===== config.mk =====
export PLATFORM = ihp-sg13g2
export DESIGN_NAME = mem_access_stage_flat
export DESIGN_NICKNAME = d
export VERILOG_FILES = /design/src/rtl/mem_access_stage_if.sv /design/src/rtl/mem_access_stage.sv /design/src/flat_wrapper.sv
export SDC_FILE = /design/constraint.sdc
export NUM_CORES = 1
export LEC_CHECK = 0
export BUFFER_PORTS_ARGS = -buffer_cell sg13g2_buf_2
export CAP_MARGIN = 10
export CORE_MARGIN = 35
export CORE_UTILIZATION = 30
export CTS_BUF_LIST = sg13g2_buf_16
export DETAILED_ROUTE_END_ITERATION = 12
export PLACE_DENSITY = 0.62
export SKIP_LAST_GASP = 1
export SYNTH_ARGS = -nofsm -noshare
export SYNTH_HDL_FRONTEND = slang
export SYNTH_SLANG_ARGS = --single-unit

===== constraint.sdc =====
create_clock -name clk -period 1.7 [get_ports clk]
set_input_delay 0.51 -clock clk [delete_from_list [all_inputs] [get_ports clk]]
set_output_delay 0.51 -clock clk [all_outputs]
set_load 0.05 [all_outputs]

===== src/rtl/mem_access_stage_if.sv =====
// Data-memory request/acknowledge port used by the MEM-stage controller.
// master = pipeline stage issuing requests, slave = memory responder.
interface mem_access_stage_if;
  logic        dm_req;
  logic        dm_we;
  logic [31:0] dm_addr;
  logic [31:0] dm_wdata;
  logic [31:0] dm_rdata;
  logic        dm_ack;

  modport master (
    output dm_req,
    output dm_we,
    output dm_addr,
    output dm_wdata,
    input  dm_rdata,
    input  dm_ack
  );

  modport slave (
    input  dm_req,
    input  dm_we,
    input  dm_addr,
    input  dm_wdata,
    output dm_rdata,
    output dm_ack
  );
endinterface


===== src/rtl/mem_access_stage.sv =====
// MEM-stage controller: runs loads/stores over a variable-latency req/ack port and stalls upstream.
// Optional macro MEM_ALIGN_CHECK_EN: misaligned memory ops are dropped with an align_err pulse.
module mem_access_stage #(
  parameter int unsigned TIMEOUT = 16
) (
  input  logic                clk,
  input  logic                rst,
  input  logic [31:0]         ALURes,
  input  logic [31:0]         grf_out_B,
  input  logic [31:0]         ext,
  input  logic [4:0]          reg_write_no,
  input  logic                MemRead,
  input  logic                MemWrite,
  input  logic                RegWrite,
  input  logic [1:0]          DatatoReg,
  output logic                stall,
  mem_access_stage_if.master  dm,
  output logic [31:0]         wb_ALURes,
  output logic [31:0]         wb_mem_data,
  output logic [31:0]         wb_ext,
  output logic [4:0]          wb_reg_write_no,
  output logic                wb_RegWrite,
  output logic [1:0]          wb_DatatoReg,
  output logic                bus_err,
  output logic                align_err
);

  typedef enum logic [0:0] {
    IDLE   = 1'b0,
    ACCESS = 1'b1
  } state_t;

  localparam logic [7:0] CNT_LAST = 8'(TIMEOUT - 32'd1);

  state_t     state_r;
  logic [7:0] cnt_r;
  logic       mem_op_s;
  logic       misalign_s;

  assign mem_op_s = MemRead | MemWrite;

`ifdef MEM_ALIGN_CHECK_EN
  assign misalign_s = (ALURes[1:0] != 2'b00);
`else
  assign misalign_s = 1'b0;
`endif

  // Upstream hold: raised on detect and while waiting, dropped on ack or on the abort cycle.
  always_comb begin
    stall = 1'b0;
    case (state_r)
      IDLE: begin
        if (mem_op_s && !misalign_s) begin
          stall = 1'b1;
        end else begin
          stall = 1'b0;
        end
      end
      ACCESS: begin
        if (dm.dm_ack) begin
          stall = 1'b0;
        end else if (cnt_r == CNT_LAST) begin
          stall = 1'b0;
        end else begin
          stall = 1'b1;
        end
      end
      default: stall = 1'b0;
    endcase
  end

  // Access FSM with registered memory-port, write-back and error outputs.
  always_ff @(posedge clk or negedge rst) begin
    if (!rst) begin
      state_r         <= IDLE;
      cnt_r           <= 8'd0;
      dm.dm_req       <= 1'b0;
      dm.dm_we        <= 1'b0;
      dm.dm_addr      <= 32'd0;
      dm.dm_wdata     <= 32'd0;
      wb_ALURes       <= 32'd0;
      wb_mem_data     <= 32'd0;
      wb_ext          <= 32'd0;
      wb_reg_write_no <= 5'd0;
      wb_RegWrite     <= 1'b0;
      wb_DatatoReg    <= 2'd0;
      bus_err         <= 1'b0;
      align_err       <= 1'b0;
    end else begin
      bus_err   <= 1'b0;
      align_err <= 1'b0;
      case (state_r)
        IDLE: begin
          if (mem_op_s && misalign_s) begin
            wb_ALURes       <= ALURes;
            wb_ext          <= ext;
            wb_reg_write_no <= reg_write_no;
            wb_DatatoReg    <= DatatoReg;
            wb_RegWrite     <= 1'b0;
            wb_mem_data     <= 32'd0;
            align_err       <= 1'b1;
          end else if (mem_op_s) begin
            state_r     <= ACCESS;
            cnt_r       <= 8'd0;
            dm.dm_req   <= 1'b1;
            dm.dm_we    <= MemWrite;
            dm.dm_addr  <= {ALURes[31:2], 2'b00};
            dm.dm_wdata <= grf_out_B;
            wb_RegWrite <= 1'b0;
          end else begin
            wb_ALURes       <= ALURes;
            wb_ext          <= ext;
            wb_reg_write_no <= reg_write_no;
            wb_DatatoReg    <= DatatoReg;
            wb_RegWrite     <= RegWrite;
            wb_mem_data     <= 32'd0;
          end
        end
        ACCESS: begin
          if (dm.dm_ack) begin
            wb_ALURes       <= ALURes;
            wb_ext          <= ext;
            wb_reg_write_no <= reg_write_no;
            wb_DatatoReg    <= DatatoReg;
            wb_RegWrite     <= RegWrite;
            // the latched write enable tells a store (MemWrite wins) from a load
            wb_mem_data     <= dm.dm_we ? 32'd0 : dm.dm_rdata;
            state_r         <= IDLE;
            dm.dm_req       <= 1'b0;
            dm.dm_we        <= 1'b0;
          end else if (cnt_r == CNT_LAST) begin
            wb_ALURes       <= ALURes;
            wb_ext          <= ext;
            wb_reg_write_no <= reg_write_no;
            wb_DatatoReg    <= DatatoReg;
            wb_RegWrite     <= 1'b0;
            wb_mem_data     <= 32'd0;
            bus_err         <= 1'b1;
            state_r         <= IDLE;
            dm.dm_req       <= 1'b0;
            dm.dm_we        <= 1'b0;
          end else begin
            cnt_r       <= cnt_r + 8'd1;
            wb_RegWrite <= 1'b0;
          end
        end
        default: begin
          state_r   <= IDLE;
          cnt_r     <= 8'd0;
          dm.dm_req <= 1'b0;
          dm.dm_we  <= 1'b0;
        end
      endcase
    end
  end

endmodule


===== src/flat_wrapper.sv =====
// flat-port wrapper written by rule: the top's interface ports become plain ports
module mem_access_stage_flat 
#(
  parameter int unsigned TIMEOUT = 16
)
  (clk, rst, ALURes, grf_out_B, ext, reg_write_no, MemRead, MemWrite, RegWrite, DatatoReg, stall, wb_ALURes, wb_mem_data, wb_ext, wb_reg_write_no, wb_RegWrite, wb_DatatoReg, bus_err, align_err, dm_dm_req, dm_dm_we, dm_dm_addr, dm_dm_wdata, dm_dm_rdata, dm_dm_ack);
  mem_access_stage_if dm_i ();
  input  logic clk;
  input  logic rst;
  input  logic [31:0] ALURes;
  input  logic [31:0] grf_out_B;
  input  logic [31:0] ext;
  input  logic [4:0] reg_write_no;
  input  logic MemRead;
  input  logic MemWrite;
  input  logic RegWrite;
  input  logic [1:0] DatatoReg;
  output logic stall;
  output logic [31:0] wb_ALURes;
  output logic [31:0] wb_mem_data;
  output logic [31:0] wb_ext;
  output logic [4:0] wb_reg_write_no;
  output logic wb_RegWrite;
  output logic [1:0] wb_DatatoReg;
  output logic bus_err;
  output logic align_err;
  output wire logic [$bits(dm_i.dm_req)-1:0] dm_dm_req;
  output wire logic [$bits(dm_i.dm_we)-1:0] dm_dm_we;
  output wire logic [$bits(dm_i.dm_addr)-1:0] dm_dm_addr;
  output wire logic [$bits(dm_i.dm_wdata)-1:0] dm_dm_wdata;
  input wire logic [$bits(dm_i.dm_rdata)-1:0] dm_dm_rdata;
  input wire logic [$bits(dm_i.dm_ack)-1:0] dm_dm_ack;
  assign dm_dm_req = dm_i.dm_req;
  assign dm_dm_we = dm_i.dm_we;
  assign dm_dm_addr = dm_i.dm_addr;
  assign dm_dm_wdata = dm_i.dm_wdata;
  assign dm_i.dm_rdata = dm_dm_rdata;
  assign dm_i.dm_ack = dm_dm_ack;
  mem_access_stage #(.TIMEOUT(TIMEOUT)) u_core (.clk(clk), .rst(rst), .ALURes(ALURes), .grf_out_B(grf_out_B), .ext(ext), .reg_write_no(reg_write_no), .MemRead(MemRead), .MemWrite(MemWrite), .RegWrite(RegWrite), .DatatoReg(DatatoReg), .stall(stall), .dm(dm_i), .wb_ALURes(wb_ALURes), .wb_mem_data(wb_mem_data), .wb_ext(wb_ext), .wb_reg_write_no(wb_reg_write_no), .wb_RegWrite(wb_RegWrite), .wb_DatatoReg(wb_DatatoReg), .bus_err(bus_err), .align_err(align_err));
endmodule

===== ihp-sg13g2_excerpts/config.mk =====
# Excerpt of ihp-sg13g2/config.mk
# The design's config.mk overrides what is set with ?=.
export DONT_USE_CELLS += \
sg13g2_lgcp_1 \
sg13g2_sighold \
sg13g2_slgcp_1 \
sg13g2_dfrbp_2
export IO_PLACER_V ?= Metal2
export IO_PLACER_H ?= Metal3
export CORE_MARGIN ?= 17.5
export PLACE_DENSITY ?= 0.65
export MIN_ROUTING_LAYER    ?= Metal2
export MAX_ROUTING_LAYER    ?= Metal5

===== ihp-sg13g2_excerpts/tech.lef =====
# Excerpt of ihp-sg13g2/lef/sg13g2_tech.lef
LAYER Metal1
  TYPE ROUTING ;
  DIRECTION HORIZONTAL ;
  PITCH 0.42 ;
  WIDTH 0.16 ;
END Metal1
LAYER Metal2
  TYPE ROUTING ;
  DIRECTION VERTICAL ;
  PITCH 0.48 ;
  WIDTH 0.20 ;
END Metal2
LAYER Metal3
  TYPE ROUTING ;
  DIRECTION HORIZONTAL ;
  PITCH 0.42 ;
  WIDTH 0.20 ;
END Metal3
LAYER Metal4
  TYPE ROUTING ;
  DIRECTION VERTICAL ;
  PITCH 0.48 ;
  WIDTH 0.20 ;
END Metal4
LAYER Metal5
  TYPE ROUTING ;
  DIRECTION HORIZONTAL ;
  PITCH 0.42 ;
  WIDTH 0.20 ;
END Metal5
# Excerpt of ihp-sg13g2/lef/sg13g2_stdcell.lef
SITE CoreSite
  CLASS CORE ;
  SIZE 0.48 BY 3.78 ;
END CoreSite

===== ihp-sg13g2_excerpts/setRC.tcl =====
# Excerpt of ihp-sg13g2/setRC.tcl
# Resistance in kohm and capacitance in pF, per um of wire. Final timing uses extracted values instead.
set_layer_rc -layer Metal2 -resistance 2.53519E-03 -capacitance 1.69121E-04
set_layer_rc -layer Metal3 -resistance 1.54329E-03 -capacitance 1.82832E-04
set_layer_rc -layer Metal4 -resistance 6.31424E-04 -capacitance 1.66454E-04
set_layer_rc -layer Metal5 -resistance 6.84051E-04 -capacitance 8.57431E-05
set_wire_rc -signal -resistance 2.07259E-03 -capacitance 1.73072E-04
set_wire_rc -clock -resistance 2.48603E-03 -capacitance 1.44812E-04

===== ihp-sg13g2_excerpts/cells.lib =====
/* Parts of the Liberty data used for synthesis and timing (excerpt, values as in the source).
   Cells: for some kinds of gate, the type with the most instances after synthesis of the first run.
   Some cells of the worst setup path after layout of the first run are included. Delay tables are
   given for some arcs of that path, cut to the rows and columns near its slews and loads. Of an
   arc's conditions, only those that set its delay on the path are kept. The other tables are
   samples, cut to their first index points. Everything else is left out. */
/* ihp-sg13g2/lib/sg13g2_stdcell_typ_1p20V_25C.lib */
library (sg13g2_stdcell_typ_1p20V_25C) {
  delay_model : table_lookup;
  capacitive_load_unit (1,pf);
  leakage_power_unit : "1pW";
  time_unit : "1ns";
  voltage_unit : "1V";
  input_threshold_pct_fall : 50;
  input_threshold_pct_rise : 50;
  nom_temperature : 25;
  nom_voltage : 1.2;
  output_threshold_pct_fall : 50;
  output_threshold_pct_rise : 50;
  slew_lower_threshold_pct_fall : 20;
  slew_lower_threshold_pct_rise : 20;
  slew_upper_threshold_pct_fall : 80;
  slew_upper_threshold_pct_rise : 80;
  operating_conditions (sg13g2_stdcell_typ_1p20V_25C) {
    process : 1;
    temperature : 25;
    voltage : 1.2;
  }
  power_lut_template (POWER_7x7ds1) {
    variable_1 : input_transition_time;
    variable_2 : total_output_net_capacitance;
  }
  lu_table_template (TIMING_DELAY_7x7ds1) {
    variable_1 : input_net_transition;
    variable_2 : total_output_net_capacitance;
  }
  power_lut_template (passive_POWER_7x1ds1) {
    variable_1 : input_transition_time;
  }
  cell (sg13g2_a21o_1) {
    area : 12.7008;
    cell_leakage_power : 158.296;
    pin (X) {
      direction : "output";
      function : "((A1*A2)+B1)";
      max_capacitance : 0.3;
      timing () {
        related_pin : "A1";
        timing_sense : positive_unate;
        timing_type : combinational;
        when : "!B1";
        cell_fall (TIMING_DELAY_7x7ds1) {
          index_1 ("0.0966, 0.174");
          index_2 ("0.001, 0.0234");
          values ( \
            "0.121914, 0.18623", \
            "0.142003, 0.208081" \
          );
        }
      }
    }
    pin (A1) {
      direction : "input";
      capacitance : 0.00271758;
    }
    pin (A2) {
      direction : "input";
      capacitance : 0.00280734;
    }
    pin (B1) {
      direction : "input";
      capacitance : 0.00263163;
    }
  }
  cell (sg13g2_and2_1) {
    area : 9.072;
    cell_leakage_power : 137.61;
    pin (X) {
      direction : "output";
      function : "(A*B)";
      max_capacitance : 0.3;
    }
    pin (A) {
      direction : "input";
      capacitance : 0.00254256;
    }
    pin (B) {
      direction : "input";
      capacitance : 0.00253612;
    }
  }
  cell (sg13g2_buf_8) {
    area : 23.5872;
    pin (X) {
      direction : "output";
      function : "A";
      max_capacitance : 2.4;
      timing () {
        related_pin : "A";
        timing_sense : positive_unate;
        timing_type : combinational;
        cell_fall (TIMING_DELAY_7x7ds1) {
          index_1 ("0.0186, 0.0966");
          index_2 ("0.001, 0.1872");
          values ( \
            "0.0630408, 0.128584", \
            "0.100198, 0.166951" \
          );
        }
      }
    }
    pin (A) {
      direction : "input";
      capacitance : 0.00856578;
    }
  }
  cell (sg13g2_dfrbpq_1) {
    area : 48.9888;
    cell_leakage_power : 510.516;
    pin (Q) {
      direction : "output";
      function : "IQ";
      max_capacitance : 0.3;
    }
    pin (CLK) {
      direction : "input";
      capacitance : 0.00276968;
      internal_power () {
        rise_power (passive_POWER_7x1ds1) {
          index_1 ("0.0186, 0.0966, 0.174");
          values ( \
            "0.0110468, 0.0106605, 0.0106869" \
          );
        }
      }
    }
    pin (D) {
      direction : "input";
      capacitance : 0.00141962;
    }
    pin (RESET_B) {
      direction : "input";
      capacitance : 0.00508666;
    }
    ff (IQ,IQN) {
      clear : "RESET_B'";
      clocked_on : "CLK";
      next_state : "D";
    }
  }
  cell (sg13g2_dfrbpq_2) {
    area : 50.8032;
    pin (Q) {
      direction : "output";
      function : "IQ";
      max_capacitance : 0.6;
      timing () {
        related_pin : "CLK";
        timing_sense : non_unate;
        timing_type : rising_edge;
        cell_fall (TIMING_DELAY_7x7ds1) {
          index_1 ("0.0186, 0.0966, 0.174");
          index_2 ("0.001, 0.0468");
          values ( \
            "0.166796, 0.229169", \
            "0.204373, 0.266674", \
            "0.229688, 0.291984" \
          );
        }
      }
    }
    pin (CLK) {
      direction : "input";
      capacitance : 0.00277906;
    }
    pin (D) {
      direction : "input";
      capacitance : 0.00142328;
    }
    pin (RESET_B) {
      direction : "input";
      capacitance : 0.00513072;
    }
    ff (IQ,IQN) {
      clear : "RESET_B'";
      clocked_on : "CLK";
      next_state : "D";
    }
  }
  cell (sg13g2_mux2_1) {
    area : 18.144;
    cell_leakage_power : 246.339;
    pin (X) {
      direction : "output";
      function : "(!S*A0)+(S*A1)";
      max_capacitance : 0.3;
      internal_power () {
        related_pin : "S";
        rise_power (POWER_7x7ds1) {
          index_1 ("0.0186, 0.0966");
          index_2 ("0.001, 0.0234");
          values ( \
            "0.00907677, 0.00945737", \
            "0.00898543, 0.00934673" \
          );
        }
      }
    }
    pin (A0) {
      direction : "input";
      capacitance : 0.00278055;
    }
    pin (A1) {
      direction : "input";
      capacitance : 0.00288461;
    }
    pin (S) {
      direction : "input";
      capacitance : 0.00505031;
    }
  }
  cell (sg13g2_nand4_1) {
    area : 10.8864;
    pin (Y) {
      direction : "output";
      function : "!(A*B*C*D)";
      max_capacitance : 0.3;
      timing () {
        related_pin : "A";
        timing_sense : negative_unate;
        timing_type : combinational;
        cell_fall (TIMING_DELAY_7x7ds1) {
          index_1 ("0.0186, 0.0966, 0.174");
          index_2 ("0.001, 0.0234");
          values ( \
            "0.0571422, 0.23621", \
            "0.0832838, 0.269501", \
            "0.101703, 0.302745" \
          );
        }
      }
    }
    pin (A) {
      direction : "input";
      capacitance : 0.00287103;
    }
    pin (B) {
      direction : "input";
      capacitance : 0.00301034;
    }
    pin (C) {
      direction : "input";
      capacitance : 0.00302907;
    }
    pin (D) {
      direction : "input";
      capacitance : 0.00299934;
    }
  }
  cell (sg13g2_nor4_2) {
    area : 21.7728;
    pin (Y) {
      direction : "output";
      function : "!(A+B+C+D)";
      max_capacitance : 0.6;
      timing () {
        related_pin : "A";
        timing_sense : negative_unate;
        timing_type : combinational;
        cell_rise (TIMING_DELAY_7x7ds1) {
          index_1 ("0.0186, 0.0966");
          index_2 ("0.001, 0.0468");
          values ( \
            "0.111204, 0.386114", \
            "0.13666, 0.41212" \
          );
        }
      }
    }
    pin (A) {
      direction : "input";
      capacitance : 0.00575888;
    }
    pin (B) {
      direction : "input";
      capacitance : 0.00571716;
    }
    pin (C) {
      direction : "input";
      capacitance : 0.00567206;
    }
    pin (D) {
      direction : "input";
      capacitance : 0.00553397;
    }
  }
}

Word-level counts from Yosys, hierarchy flattened
Index checks and enable logic that the tools add are counted.
Cells by class
  $add $sub $neg: 1
  eq/ne operators: 6
  mux-type cells: 41
  bitwise logic cells: 2
  reductions and logical operators: 4
Operators by type and width (number)
  $mux 32: 10
  $pmux 32 s2: 3
  $mux 8: 3
  $pmux 8 s2: 1
  $mux 5: 3
  $mux 1: 12
  $pmux 5 s2: 1
  $add 8x1->8 const B: 1
  $eq 8x4->1 const B: 1
  $pmux 1 s2: 4
  $mux 2: 3
  $ne 2x2->1 const B: 3
  $reduce_and 2->1: 3
  $pmux 2 s2: 1
  $ne 3x3->1 const B: 1
  $reduce_and 3->1: 1
  $ne 2x1->1 const B: 1
  $not 1->1: 1
  $or 1x1->1: 1
Storage, ports and cells
  bits in registers: 178
  bits of input ports: 141
  output and inout port bits: 173
  word-level logic and storage cells: 67

Depth between registers and ports, before layout
Gate-level depths: netlist of the first run.
  depth after elaboration: 4
  mapped depth: 7
  depth with buffers taken out: 4

Worst setup path after synthesis of the first run
No wires, ideal clock.
  kind: input to output
  start point: in MemRead
  end point: out stall
  arrival: 1114 ps
  path slack: 76 ps
  cell stages on the path: 6
  buffers on the path: 3
  cells stage by stage: nor2_1 > nor2_1 > a21o_1 > buf_4 > buf_16 > buf_8
On the way
  word-level cells in the longest chain between the ends: 3
RTL lines
  start, declared: RTL line flat_wrapper.sv:14  | input logic MemRead;
  $or 1x1->1: RTL line mem_access_stage.sv:40  | assign mem_op_s = MemRead | MemWrite;
  $mux 1: RTL line mem_access_stage.sv:53  | if (mem_op_s && !misalign_s) begin
  $pmux 1 s2: RTL line mem_access_stage.sv:51  | case (state_r)
  end, declared: RTL line flat_wrapper.sv:18  | output logic stall;
Every way passes these cells.

Worst setup path after layout of the first run
  start point: reg u_core.cnt_r[7]
  end point: out stall
On the way
  word-level cells in the longest chain between the ends: 4
RTL lines
  start, declared: RTL line mem_access_stage.sv:36  | logic [7:0] cnt_r;
  start signal, assigned: RTL line mem_access_stage.sv:143  | cnt_r <= cnt_r + 8'd1;
  $eq 8x4->1: RTL line mem_access_stage.sv:62  | end else if (cnt_r == CNT_LAST) begin
  $mux 1: RTL line mem_access_stage.sv:62
  $mux 1: RTL line mem_access_stage.sv:60  | if (dm.dm_ack) begin
  $pmux 1 s2: RTL line mem_access_stage.sv:51
Every way passes these cells.

Use of the excerpt's cells after synthesis of the first run
Instances and area
  dfrbpq_1: number 178, area 8720.0 µm²
  mux2_1: number 135, area 2449.4 µm²
  and2_1: number 36, area 326.6 µm²
  a21o_1: number 33, area 419.1 µm²
  buf_8: number 3, area 70.8 µm²
  nor4_2: number 1, area 21.8 µm²
  nand4_1: number 1, area 10.9 µm²
  other types (20): number 71, area 738.4 µm²
  total: number 458, area 12757.0 µm²

Slew, load and delay along the final worst setup path of the first run
With extracted wires. A load is pins plus wire; the timer also models wire resistance, so a delay can differ from the table's value at that load.
Start of the path
  kind: register to output
  clock arrival at the launching flip-flop: 0.2827 ns
Arc by arc
  dfrbpq_2: pins CLK to Q, transitions rise to fall, wire delay to the input 0.0000 ns, input slew 0.0216 ns, load 0.0147 pF, cell delay 0.1868 ns, arrival at the output 0.4695 ns
  nor4_2: pins A to Y, transitions fall to rise, wire delay to the input 0.0002 ns, input slew 0.0355 ns, load 0.0091 pF, cell delay 0.1655 ns, arrival at the output 0.6352 ns
  nand4_1: pins A to Y, transitions rise to fall, wire delay to the input 0.0001 ns, input slew 0.1383 ns, load 0.0112 pF, cell delay 0.1811 ns, arrival at the output 0.8164 ns
  a21o_1: pins A1 to X, transitions fall to fall, wire delay to the input 0.0002 ns, input slew 0.1640 ns, load 0.0133 pF, cell delay 0.1755 ns, arrival at the output 0.9921 ns
  buf_8: pins A to X, transitions fall to fall, wire delay to the input 0.0002 ns, input slew 0.0578 ns, load 0.0661 pF, cell delay 0.1034 ns, arrival at the output 1.0956 ns
End of the path
  arrival: 1.0984 ns
  required time: 1.1900 ns
  path slack: 0.0916 ns

==> results of run 1 <==
==> worst paths after layout <==
kind	start	end	slack (ns)	cells after the start
worst min-delay path	u_core.cnt_r[1]	u_core.cnt_r[1]	0.30	2
worst min register to register	u_core.cnt_r[1]	u_core.cnt_r[1]	0.30	2
worst max-delay path	u_core.cnt_r[7]	stall	0.09	4
max in group asynchronous	rst	u_core.dm.dm_addr[8]	0.69	3
min in group asynchronous	rst	u_core.wb_mem_data[8]	0.54	1
worst max register to register	u_core.cnt_r[7]	u_core.wb_ext[31]	0.26	7
==> synthesized netlist by cell type, types with 2 or more instances <==
| cell | n |
|---|---|
| dfrbpq_1 | 178 |
| mux2_1 | 135 |
| and2_1 | 36 |
| a21o_1 | 33 |
| buf_1 | 15 |
| nor2_1 | 9 |
| buf_4 | 6 |
| nand2_1 | 6 |
| nor3_1 | 6 |
| a21oi_1 | 4 |
| inv_1 | 4 |
| buf_16 | 3 |
| buf_8 | 3 |
| nand3_1 | 3 |
| nor2b_1 | 2 |
| nor4_1 | 2 |
| o21ai_1 | 2 |
| xnor2_1 | 2 |
==> layer usage <==
layer | track usage (%) | up-vias | share of wire, %
Metal1 | - | 2578 | -
Metal2 | 12.9 | 2323 | 48
Metal3 | 11.5 | 26 | 52
Metal4 | 0 | 2 | 0.56
Metal5 | 0 | - | 0.0055
==> layout make-up <==
| type | instances | area (sq um) | share of cell area (%) |
|---|---|---|---|
| Clock inverter | 14 | 76.2 | 0.417 |
| Timing Repair Buffer | 391 | 3610 | 19.7 |
| Clock buffer | 49 | 2220 | 12.2 |
| Tie cell | 3 | 21.8 | 0.119 |
| Sequential cell | 178 | 8730 | 47.8 |
| Multi-Input combinational cell | 247 | 3600 | 19.7 |
| Inverter | 4 | 21.8 | 0.119 |
==> cell families after synthesis <==
kind of cell           count (synthesis)
AO/OA/AOI/OAI                         40
XOR/XNOR                               2
buffers and inverters                 32
flip-flops                           178
multiplexers                         135
other                                  1
AND/OR/NAND/NOR                       70
==> critical path: cells and delay by family, from the launching register on <==
family | cells | cell delay, ns
AOI/OAI and AO/OA | 1 | 0.18
buffers and inverters | 1 | 0.10
DFF | 1 | 0.19
and+or+nand+nor | 2 | 0.35
==> state kept, by name, summed over array words and instances (netlist names) <==
signal / count
u_core.dm.dm_req: 1
u_core.dm.dm_wdata: 32
u_core.wb_mem_data: 32
u_core.wb_reg_write_no: 5
u_core.state_r: 1
u_core.wb_ALURes: 32
u_core.dm.dm_we: 1
u_core.wb_ext: 32
u_core.cnt_r: 8
u_core.dm.dm_addr: 30
u_core.wb_DatatoReg: 2
u_core.wb_RegWrite: 1
u_core.bus_err: 1
==> report_power, final <==
part	switching, uW	internal, uW
Clock	1600	4200
Sequential	419	7310
Combinational	3160	1650
Total	5180	13200
==> through the flow <==
step | instance area (sq um) | setup slack [ns] | std cells | utilization (%)
2_1_floorplan | 12800 | 0.0755 | 460 | -
3_3_place_gp | 15900 | 0.0556 | 815 | 38.5
3_5_place_dp | 15900 | 0.0252 | 816 | 38.5
4_1_cts | 18200 | 0.000874 | 881 | 44.2
5_1_grt | 18300 | -0.0262 | 886 | 44.3
6_report | 18300 | 0.0916 | 886 | 44.3
==> repair_timing <==
action | in CTS | in global routing
pin swaps | 2 | 3
setup endpoints to repair | 1 | 1
setup buffers | 2 | 5
resized for setup | 1 | 4
hold endpoints to repair | 0 | 0
==> flow_summary_export.csv, run 1 <==
group,metric,value,unit
final_layout,fin_nets,1015,
detailed_routing,viasPerCell,5.56,
final_layout,drive_gt1_share,44.8,%
sta,setup_viol,0,
sta,final_max_slew_viol_count,0,
grt,grt_overflow,0,
synth,synthMuxAreaShare,19.2,%
synth,ys_seq_elements,178,
sta,whs,0.301,ns
synth,synth_xor_area_share,0.228,%
cts,clkSinkCount,178,
cts,cts_htree_levels,5,
detailed_routing,vias,4929,
synth,ys_seq_area_share,68.4,%
synth,synthTopCellsByArea,"dfrbpq_1 68%, mux2_1 19%, a21o_1 3.3%",
critical_path,arrival,1.10,ns
final_layout,fillers,2336,
sta,relSlewSlack,90.6,%
sta,fin_skew,0.00426,ns
detailed_routing,wl_metal4,201,microns
sta,setup_tns,0,ns
synth,synth_compound_area_share,3.80,%
sta,max_freq,622,MHz
power,ir_worst_vdd,8.33,mV
final_layout,area_delta_synth_final,43.2,%
critical_path,crit_chain,"nor4_2 > nand4_1 > a21o_1 > buf_8",
detailed_routing,wl_metal2,17.2,mm
power,power,18300,uW
synth,synth_top_area_share,68.4,%
sta,drv_fanout,1,
sta,grt_setup_unrepaired,"true",
cts,cts-root-buf,"buf_16",
final_layout,final_cell_mix,"331 x buf_2, 175 x dfrbpq_1, 135 x mux2_1",
power,power_density,1000,nW/um^2
floorplan,die_w,276,microns
detailed_routing,wl_per_cell,40.7,microns
floorplan,core,41300,sq um
critical_path,crit_slowest_cell,"dfrbpq_2",
grt,grt_pass1_wl,49.6,mm
synth,synth_top_flop_cell,"dfrbpq_1",
synth,yosysUniqueCellTypes,27,
placement,gp_routability_congestion,0.602,
cts,path_clk_slew,0.02,ns
sta,finalHoldViolCount,0,
critical_path,end_kind,"output port",
cts,cts_tree,"built",
critical_path,path_class,"reg -> out",
grt,grt_pass1_vias,5635,
sta,layout_worst_path_cycle_share,94.6,%
sta,period_minus_slack,1.61,ns
synth,ys_warn_count,1,
floorplan,taps,0,
cts,cts-hold-fix-buffers,0,
critical_path,crit_path_max_fanout,3,
floorplan,num_io_pins,314,
detailed_routing,drt_iter0_drc,164,
grt,antenna_found_initial,0,
critical_path,crit_path_max_incr_delay,0.19,ns
floorplan,start_util,30.9,%
final_layout,layout.cells.most_common,"buf_2",
worst_hold_path,hold_class,"reg -> reg",
sta,tightest_slew,0.237,ns
detailed_routing,drt_wl_total,36.1,mm
detailed_routing,ant_nets,0,
detailed_routing,drc,0,
power,leakage,1.61,uW
cts,clock_latency,0.29,ns
synth,syn_inst,458,
critical_path,crit_required,1.19,ns
critical_path,critPathLaunchType,"flip-flop",
job,drv_cap,0,
placement,portBuffers,310,
placement,dpl.hpwl,29.7,mm
final_layout,num_antenna_cells,0,
synth,yosysTopAreaCell,"dfrbpq_1",
grt,grt_max_degree,17,
synth,synth_comb_area_leader,"multiplexers",
grt,track_usage,6.07,%
detailed_routing,dr_wl_metal3,18.7,mm
synth,synth-simple-area-share,4.96,%
synth,syn_area,12800,sq um
cts,cts_max_path_buffers,3,
run_status,run_status,"complete, but fails checks",
cts,numCtsBuffers,49,
floorplan,die_area,76300,sq um
floorplan,die_h,276,microns
detailed_routing,drt-pass1-iter-count,4,
run_status,failed_checks,"max-fanout violations",
synth,avgSynthCellArea,27.9,sq um
floorplan,rows,53,
Note: power is estimated with default switching activity, not from simulation.
==> inputs of run 2 (changes only) <==
- clock period: 1.7 -> 1.8 ns (I/O delays scaled with it)
==> run 2 against run 1 <==
Against the previous run:
- the flow still finishes with violations (max-fanout violations)
- setup slack worse by 0.00054 ns
- wire length hardly changed
- clock-buffer cell count stayed put
- clock skew is 0.00096 ns higher
- sequential share of layout area is 0.39 points higher
- register-to-register slack worse by 0.07 ns
- non-clock buffer count is 7 lower
- worst hold slack better by 0.0033 ns
- first-iteration DRC count is 9.1% higher
- critical path depth stayed put
- critical path type unchanged
==> flow_summary_export.csv, run 2 (same netlist as run 1, synthesis figures left out) <==
group,metric,value,unit
floorplan,die_w,276,microns
critical_path,crit_path_max_incr_delay,0.20,ns
grt,track_usage,6.07,%
final_layout,layout.cells.most_common,"buf_2",
critical_path,setup.worst_path.end,"stall",
detailed_routing,drc,0,
critical_path,crit_chain,"nor4_2 > nand4_1 > a21o_1 > buf_8",
sta,final_max_slew_viol_count,0,
sta,layout_worst_path_cycle_share,94.9,%
power,power_density,955,nW/um^2
run_status,failed_checks,"max-fanout violations",
detailed_routing,viasPerCell,5.54,
worst_hold_path,hold_class,"reg -> reg",
detailed_routing,drt-pass1-iter-count,4,
critical_path,crit_path_max_fanout,4,
cts,numCtsBuffers,49,
placement,gp_routability_congestion,0.597,
final_layout,final_cell_mix,"325 x buf_2, 175 x dfrbpq_1, 135 x mux2_1",
detailed_routing,wl_metal4,139,microns
sta,grt_setup_unrepaired,"false",
floorplan,rows,53,
detailed_routing,ant_nets,0,
critical_path,crit_required,1.26,ns
cts,cts_tree,"built",
critical_path,crit_slowest_cell,"nand4_1",
sta,setup_tns,0,ns
grt,grt_pass1_vias,5619,
critical_path,r2r_slack,0.19,ns
final_layout,drive_gt1_share,43.7,%
floorplan,num_io_pins,314,
sta,drv_fanout,1,
job,drv_cap,0,
placement,portBuffers,310,
grt,antenna_found_initial,0,
power,power,17300,uW
grt,grt_overflow,0,
grt,grt_max_degree,17,
cts,cts_htree_levels,5,
run_status,run_status,"complete, but fails checks",
placement,dpl.hpwl,29.8,mm
sta,tightest_slew,0.250,ns
final_layout,fin_nets,1008,
cts,clock_latency,0.29,ns
final_layout,num_antenna_cells,0,
cts,cts_max_path_buffers,3,
critical_path,r2r_start,"u_core.cnt_r[4]",
floorplan,start_util,30.9,%
grt,grt_pass1_wl,49.4,mm
critical_path,end_kind,"output port",
detailed_routing,drt_iter0_drc,179,
detailed_routing,vias,4874,
critical_path,critPathLaunch,"u_core.cnt_r[4]",
detailed_routing,drt_wl_total,36.1,mm
floorplan,core,41300,sq um
sta,whs,0.304,ns
power,leakage,1.61,uW
final_layout,finish.utilization,43.9,%
critical_path,critPathLaunchType,"flip-flop",
sta,relSlewSlack,90.0,%
critical_path,timing.rr.end,"u_core.wb_ALURes[22]",
critical_path,arrival,1.17,ns
sta,max_freq,585,MHz
detailed_routing,wl_per_cell,41.0,microns
final_layout,area_delta_synth_final,42.0,%
floorplan,die_h,276,microns
critical_path,path_class,"reg -> out",
detailed_routing,wl_metal2,17.3,mm
cts,cts-root-buf,"buf_16",
cts,clkSinkCount,178,
detailed_routing,dr_wl_metal3,18.6,mm
sta,setup_viol,0,
floorplan,taps,0,
critical_path,cp_num_buf_inv,1,
final_layout,fillers,2366,
critical_path,reg2reg_depth,7,
floorplan,die_area,76300,sq um
critical_path,worst-path-stages,4,
sta,finalHoldViolCount,0,
power,ir_worst_vdd,9.90,mV
cts,path_clk_slew,0.02,ns
critical_path,crit_family,"simple AND/OR/NAND/NOR gates",
sta,fin_skew,0.00522,ns
sta,period_minus_slack,1.71,ns
[run 2: worst min path at each step]
stage / depth (start not counted) / from / end
4_1_cts: 2 / u_core.cnt_r[1] / u_core.cnt_r[1]
6_report: 1 / u_core.wb_mem_data[21] / u_core.wb_mem_data[21]
5_1_grt: 1 / u_core.wb_mem_data[26] / u_core.wb_mem_data[26]
3_5_place_dp: 2 / u_core.cnt_r[1] / u_core.cnt_r[1]
3_3_place_gp: 2 / u_core.cnt_r[1] / u_core.cnt_r[1]
2_1_floorplan: 2 / u_core.cnt_r[1] / u_core.cnt_r[1]
[run 2: worst register-to-register path: stages (launching register included)]
cell	delay (ns)
dfrbpq_2	0.19
nor4_2	0.19
nand4_1	0.20
a21o_1	0.19
buf_1	0.12
buf_1	0.20
buf_1	0.23
mux2_1	0.18
[run 2: layer usage]
metal / track usage, % / part of all wire (%) / vias to the layer above
Metal5: 0 / 0 / -
Metal4: 0 / 0.39 / 0
Metal3: 11.4 / 52 / 21
Metal2: 12.9 / 48 / 2289
Metal1: - / - / 2564
[run 2: final cells by class]
class	instances	area, sq um	area share (%)
Clock inverter	14	76.2	0.421
Clock buffer	49	2220	12.3
Tie cell	3	21.8	0.120
Multi-Input combinational cell	247	3600	19.8
Inverter	4	21.8	0.120
Sequential cell	178	8730	48.2
Timing Repair Buffer	384	3460	19.1
[run 2: what timing repair did]
action,4_1_cts,5_1_grt
hold buffers,0,0
gates resized for setup,0,5
pin swaps,2,3
endpoints found under the setup margin,1,1
setup buffers,2,1
[run 2: power breakdown]
part / switching (uW) / internal, uW
registers: 394 / 6900
clock network: 1540 / 3970
logic: 2980 / 1530
[run 2: stage by stage]
step | cells | setup WS, ns | area, sq um
after floorplan | 460 | 0.116 | 12800
after global placement | 813 | 0.0756 | 15800
after detailed placement | 813 | 0.0432 | 15800
after CTS | 878 | 0.0130 | 18100
after global routing | 879 | 0.00379 | 18100
final | 879 | 0.0910 | 18100
==> inputs of run 3 (changes only) <==
- clock period: 1.8 -> 1.81 ns (I/O delays scaled with it)
==> run 3 against run 2 <==
Against the previous run:
- critical endpoint unchanged
- clock-buffer cell count is the same
- sequential power shrank 0.7%
- the run still ends with max-fanout violations unresolved
- power shrank 0.59%
- setup slack gained 0.0051 ns
- utilization grew 0.079 points
==> flow_summary_export.csv, run 3 (same netlist as run 1, synthesis figures left out) <==
group,metric,value,unit
final_layout,instances_no_fill,884,
sta,finalHoldViolCount,0,
final_layout,area_delta_synth_final,42.3,%
final_layout,fin_nets,1013,
critical_path,timing.rr.end,"u_core.wb_ext[15]",
critical_path,critPathLaunchType,"flip-flop",
sta,drv_fanout,1,
grt,grt_pass1_vias,5617,
critical_path,r2r_start,"u_core.cnt_r[7]",
final_layout,drive_gt1_share,43.4,%
placement,dp_slack,-0.00704,ns
floorplan,die_h,276,microns
floorplan,die_w,276,microns
sta,final_max_slew_viol_count,0,
worst_hold_path,hold_class,"reg -> reg",
critical_path,critPathLaunch,"u_core.cnt_r[7]",
floorplan,rows,53,
final_layout,seq_area,8720,sq um
final_layout,layout.cells.most_common,"buf_2",
power,ir_worst_vdd,6.60,mV
final_layout,final_cell_mix,"327 x buf_2, 178 x dfrbpq_1, 135 x mux2_1",
job,drv_cap,0,
floorplan,taps,0,
sta,fin_ws,0.0961,ns
critical_path,crit_path_max_incr_delay,0.21,ns
power,p_int,12300,uW
final_layout,fin_area,18200,sq um
critical_path,end_kind,"output port",
detailed_routing,ant_nets,0,
cts,cts_max_path_buffers,3,
sta,relSlewSlack,88.9,%
sta,tightest_slew,0.278,ns
run_status,run_status,"complete, but fails checks",
critical_path,path_class,"reg -> out",
sta,period_minus_slack,1.71,ns
grt,antenna_found_initial,0,
worst_hold_path,hold_start,"u_core.wb_mem_data[0]",
power,power_density,948,nW/um^2
power,leakage,1.61,uW
detailed_routing,drt_wl_total,36.0,mm
cts,cts_htree_levels,5,
cts,clock_latency,0.28,ns
sta,grt_setup_unrepaired,"false",
detailed_routing,wl_per_cell,40.7,microns
power,seq_power_share,42.2,%
critical_path,crit_required,1.27,ns
grt,track_usage,6.05,%
run_status,failed_checks,"max-fanout violations",
detailed_routing,drc,0,
worst_hold_path,hold_depth,1,
sta,setup_viol,0,
cts,cts-root-buf,"buf_16",
cts,cts_tree,"built",
placement,gp_routability_congestion,0.604,
final_layout,num_antenna_cells,0,
floorplan,core,41300,sq um
critical_path,reg2reg_depth,7,
floorplan,die_area,76300,sq um
sta,whs,0.306,ns
placement,portBuffers,310,
floorplan,start_util,30.9,%
placement,dp_cells,820,
detailed_routing,drt-pass1-iter-count,4,
grt,grt_pass1_wl,49.1,mm
sta,layout_worst_path_cycle_share,94.7,%
power,sw_frac_of_total,28.3,%
cts,clkSinkCount,178,
power,power_frac_comb,26.2,%
sta,max_freq,583,MHz
critical_path,crit_path_max_fanout,3,
critical_path,crit_chain,"nor4_2 > nand4_1 > a21o_1 > buf_4",
grt,grt_overflow,0,
detailed_routing,vias,4910,
critical_path,arrival,1.17,ns
detailed_routing,viasPerCell,5.55,
detailed_routing,drt_iter0_drc,155,
final_layout,multiInputGateArea,3600,sq um
cts,numCtsBuffers,49,
critical_path,setup.worst_path.end,"stall",
sta,fin_skew,0.00397,ns
power,p_clk_share,31.7,%
floorplan,num_io_pins,314,
placement,placed_cell_area,15800,sq um
critical_path,r2r_slack,0.25,ns
final_layout,fillers,2347,
critical_path,crit_slowest_cell,"dfrbpq_1",
sta,setup_tns,0,ns
power,p_sw,4870,uW
grt,grt_max_degree,17,
cts,path_clk_slew,0.02,ns
placement,dpl.hpwl,29.7,mm
run 3: cell count changes in the layout (fill, tap and decap cells not counted), sizes merged:
cell,change
buf,+5
run 3: cell type report:
cell class                 count  area share [%]
inverter                       4           0.120
clock buffer                  49            12.2
tie                            3           0.120
clock inverter                14           0.420
timing repair buffer         389            19.3
sequential                   178            48.0
multi-input combinational    247            19.8
run 3: worst min-delay path by stage:
stage                              to  slack [ns]
6_report        u_core.wb_mem_data[0]        0.31
5_1_grt        u_core.wb_mem_data[18]        0.31
4_1_cts         u_core.wb_mem_data[5]        0.31
3_5_place_dp   u_core.wb_mem_data[28]        0.30
3_3_place_gp          u_core.cnt_r[1]        0.29
2_1_floorplan         u_core.cnt_r[1]        0.28
run 3: per-layer routing:
| metal | vias up | share of wire [%] | wire length [microns] | track usage [%] |
|---|---|---|---|---|
| Metal1 | 2575 | - | - | - |
| Metal4 | 0 | 0.72 | 258 | 0 |
| Metal2 | 2309 | 48 | 17300 | 13.1 |
| Metal3 | 26 | 51 | 18400 | 11.2 |
| Metal5 | - | 0 | 0 | 0 |
run 3: what timing repair did:
action                     4_1_cts  5_1_grt
hold buffers                     0        0
gates resized for setup          0        1
pin swaps                        1        2
setup endpoints to repair        1        1
setup buffers                    1        0
run 3: power by group through the flow:
| stage | Combinational [uW] | Clock [uW] | Sequential, uW |
|---|---|---|---|
| after floorplan | 1170 | 0 | 9120 |
| after global placement | 4550 | 0 | 7280 |
| after detailed placement | 4550 | 0 | 7290 |
| after CTS | 4570 | 5520 | 7270 |
| after global routing | 4730 | 5700 | 7350 |
| final | 4500 | 5450 | 7250 |
run 3: critical path: cells and delay by family (launching register included):
family          cells  cell delay (ns)
compound gates      1             0.16
buf+inv             1             0.12
flops               1             0.21
simple gates        2             0.40
run 3: through the flow:
step           total power [uW]  utilization [%]
4_1_cts                   17400             44.0
5_1_grt                   17800             44.0
3_3_place_gp              11800             38.4
6_report                  17200             44.0
2_1_floorplan             10300                -
3_5_place_dp              11800             38.4
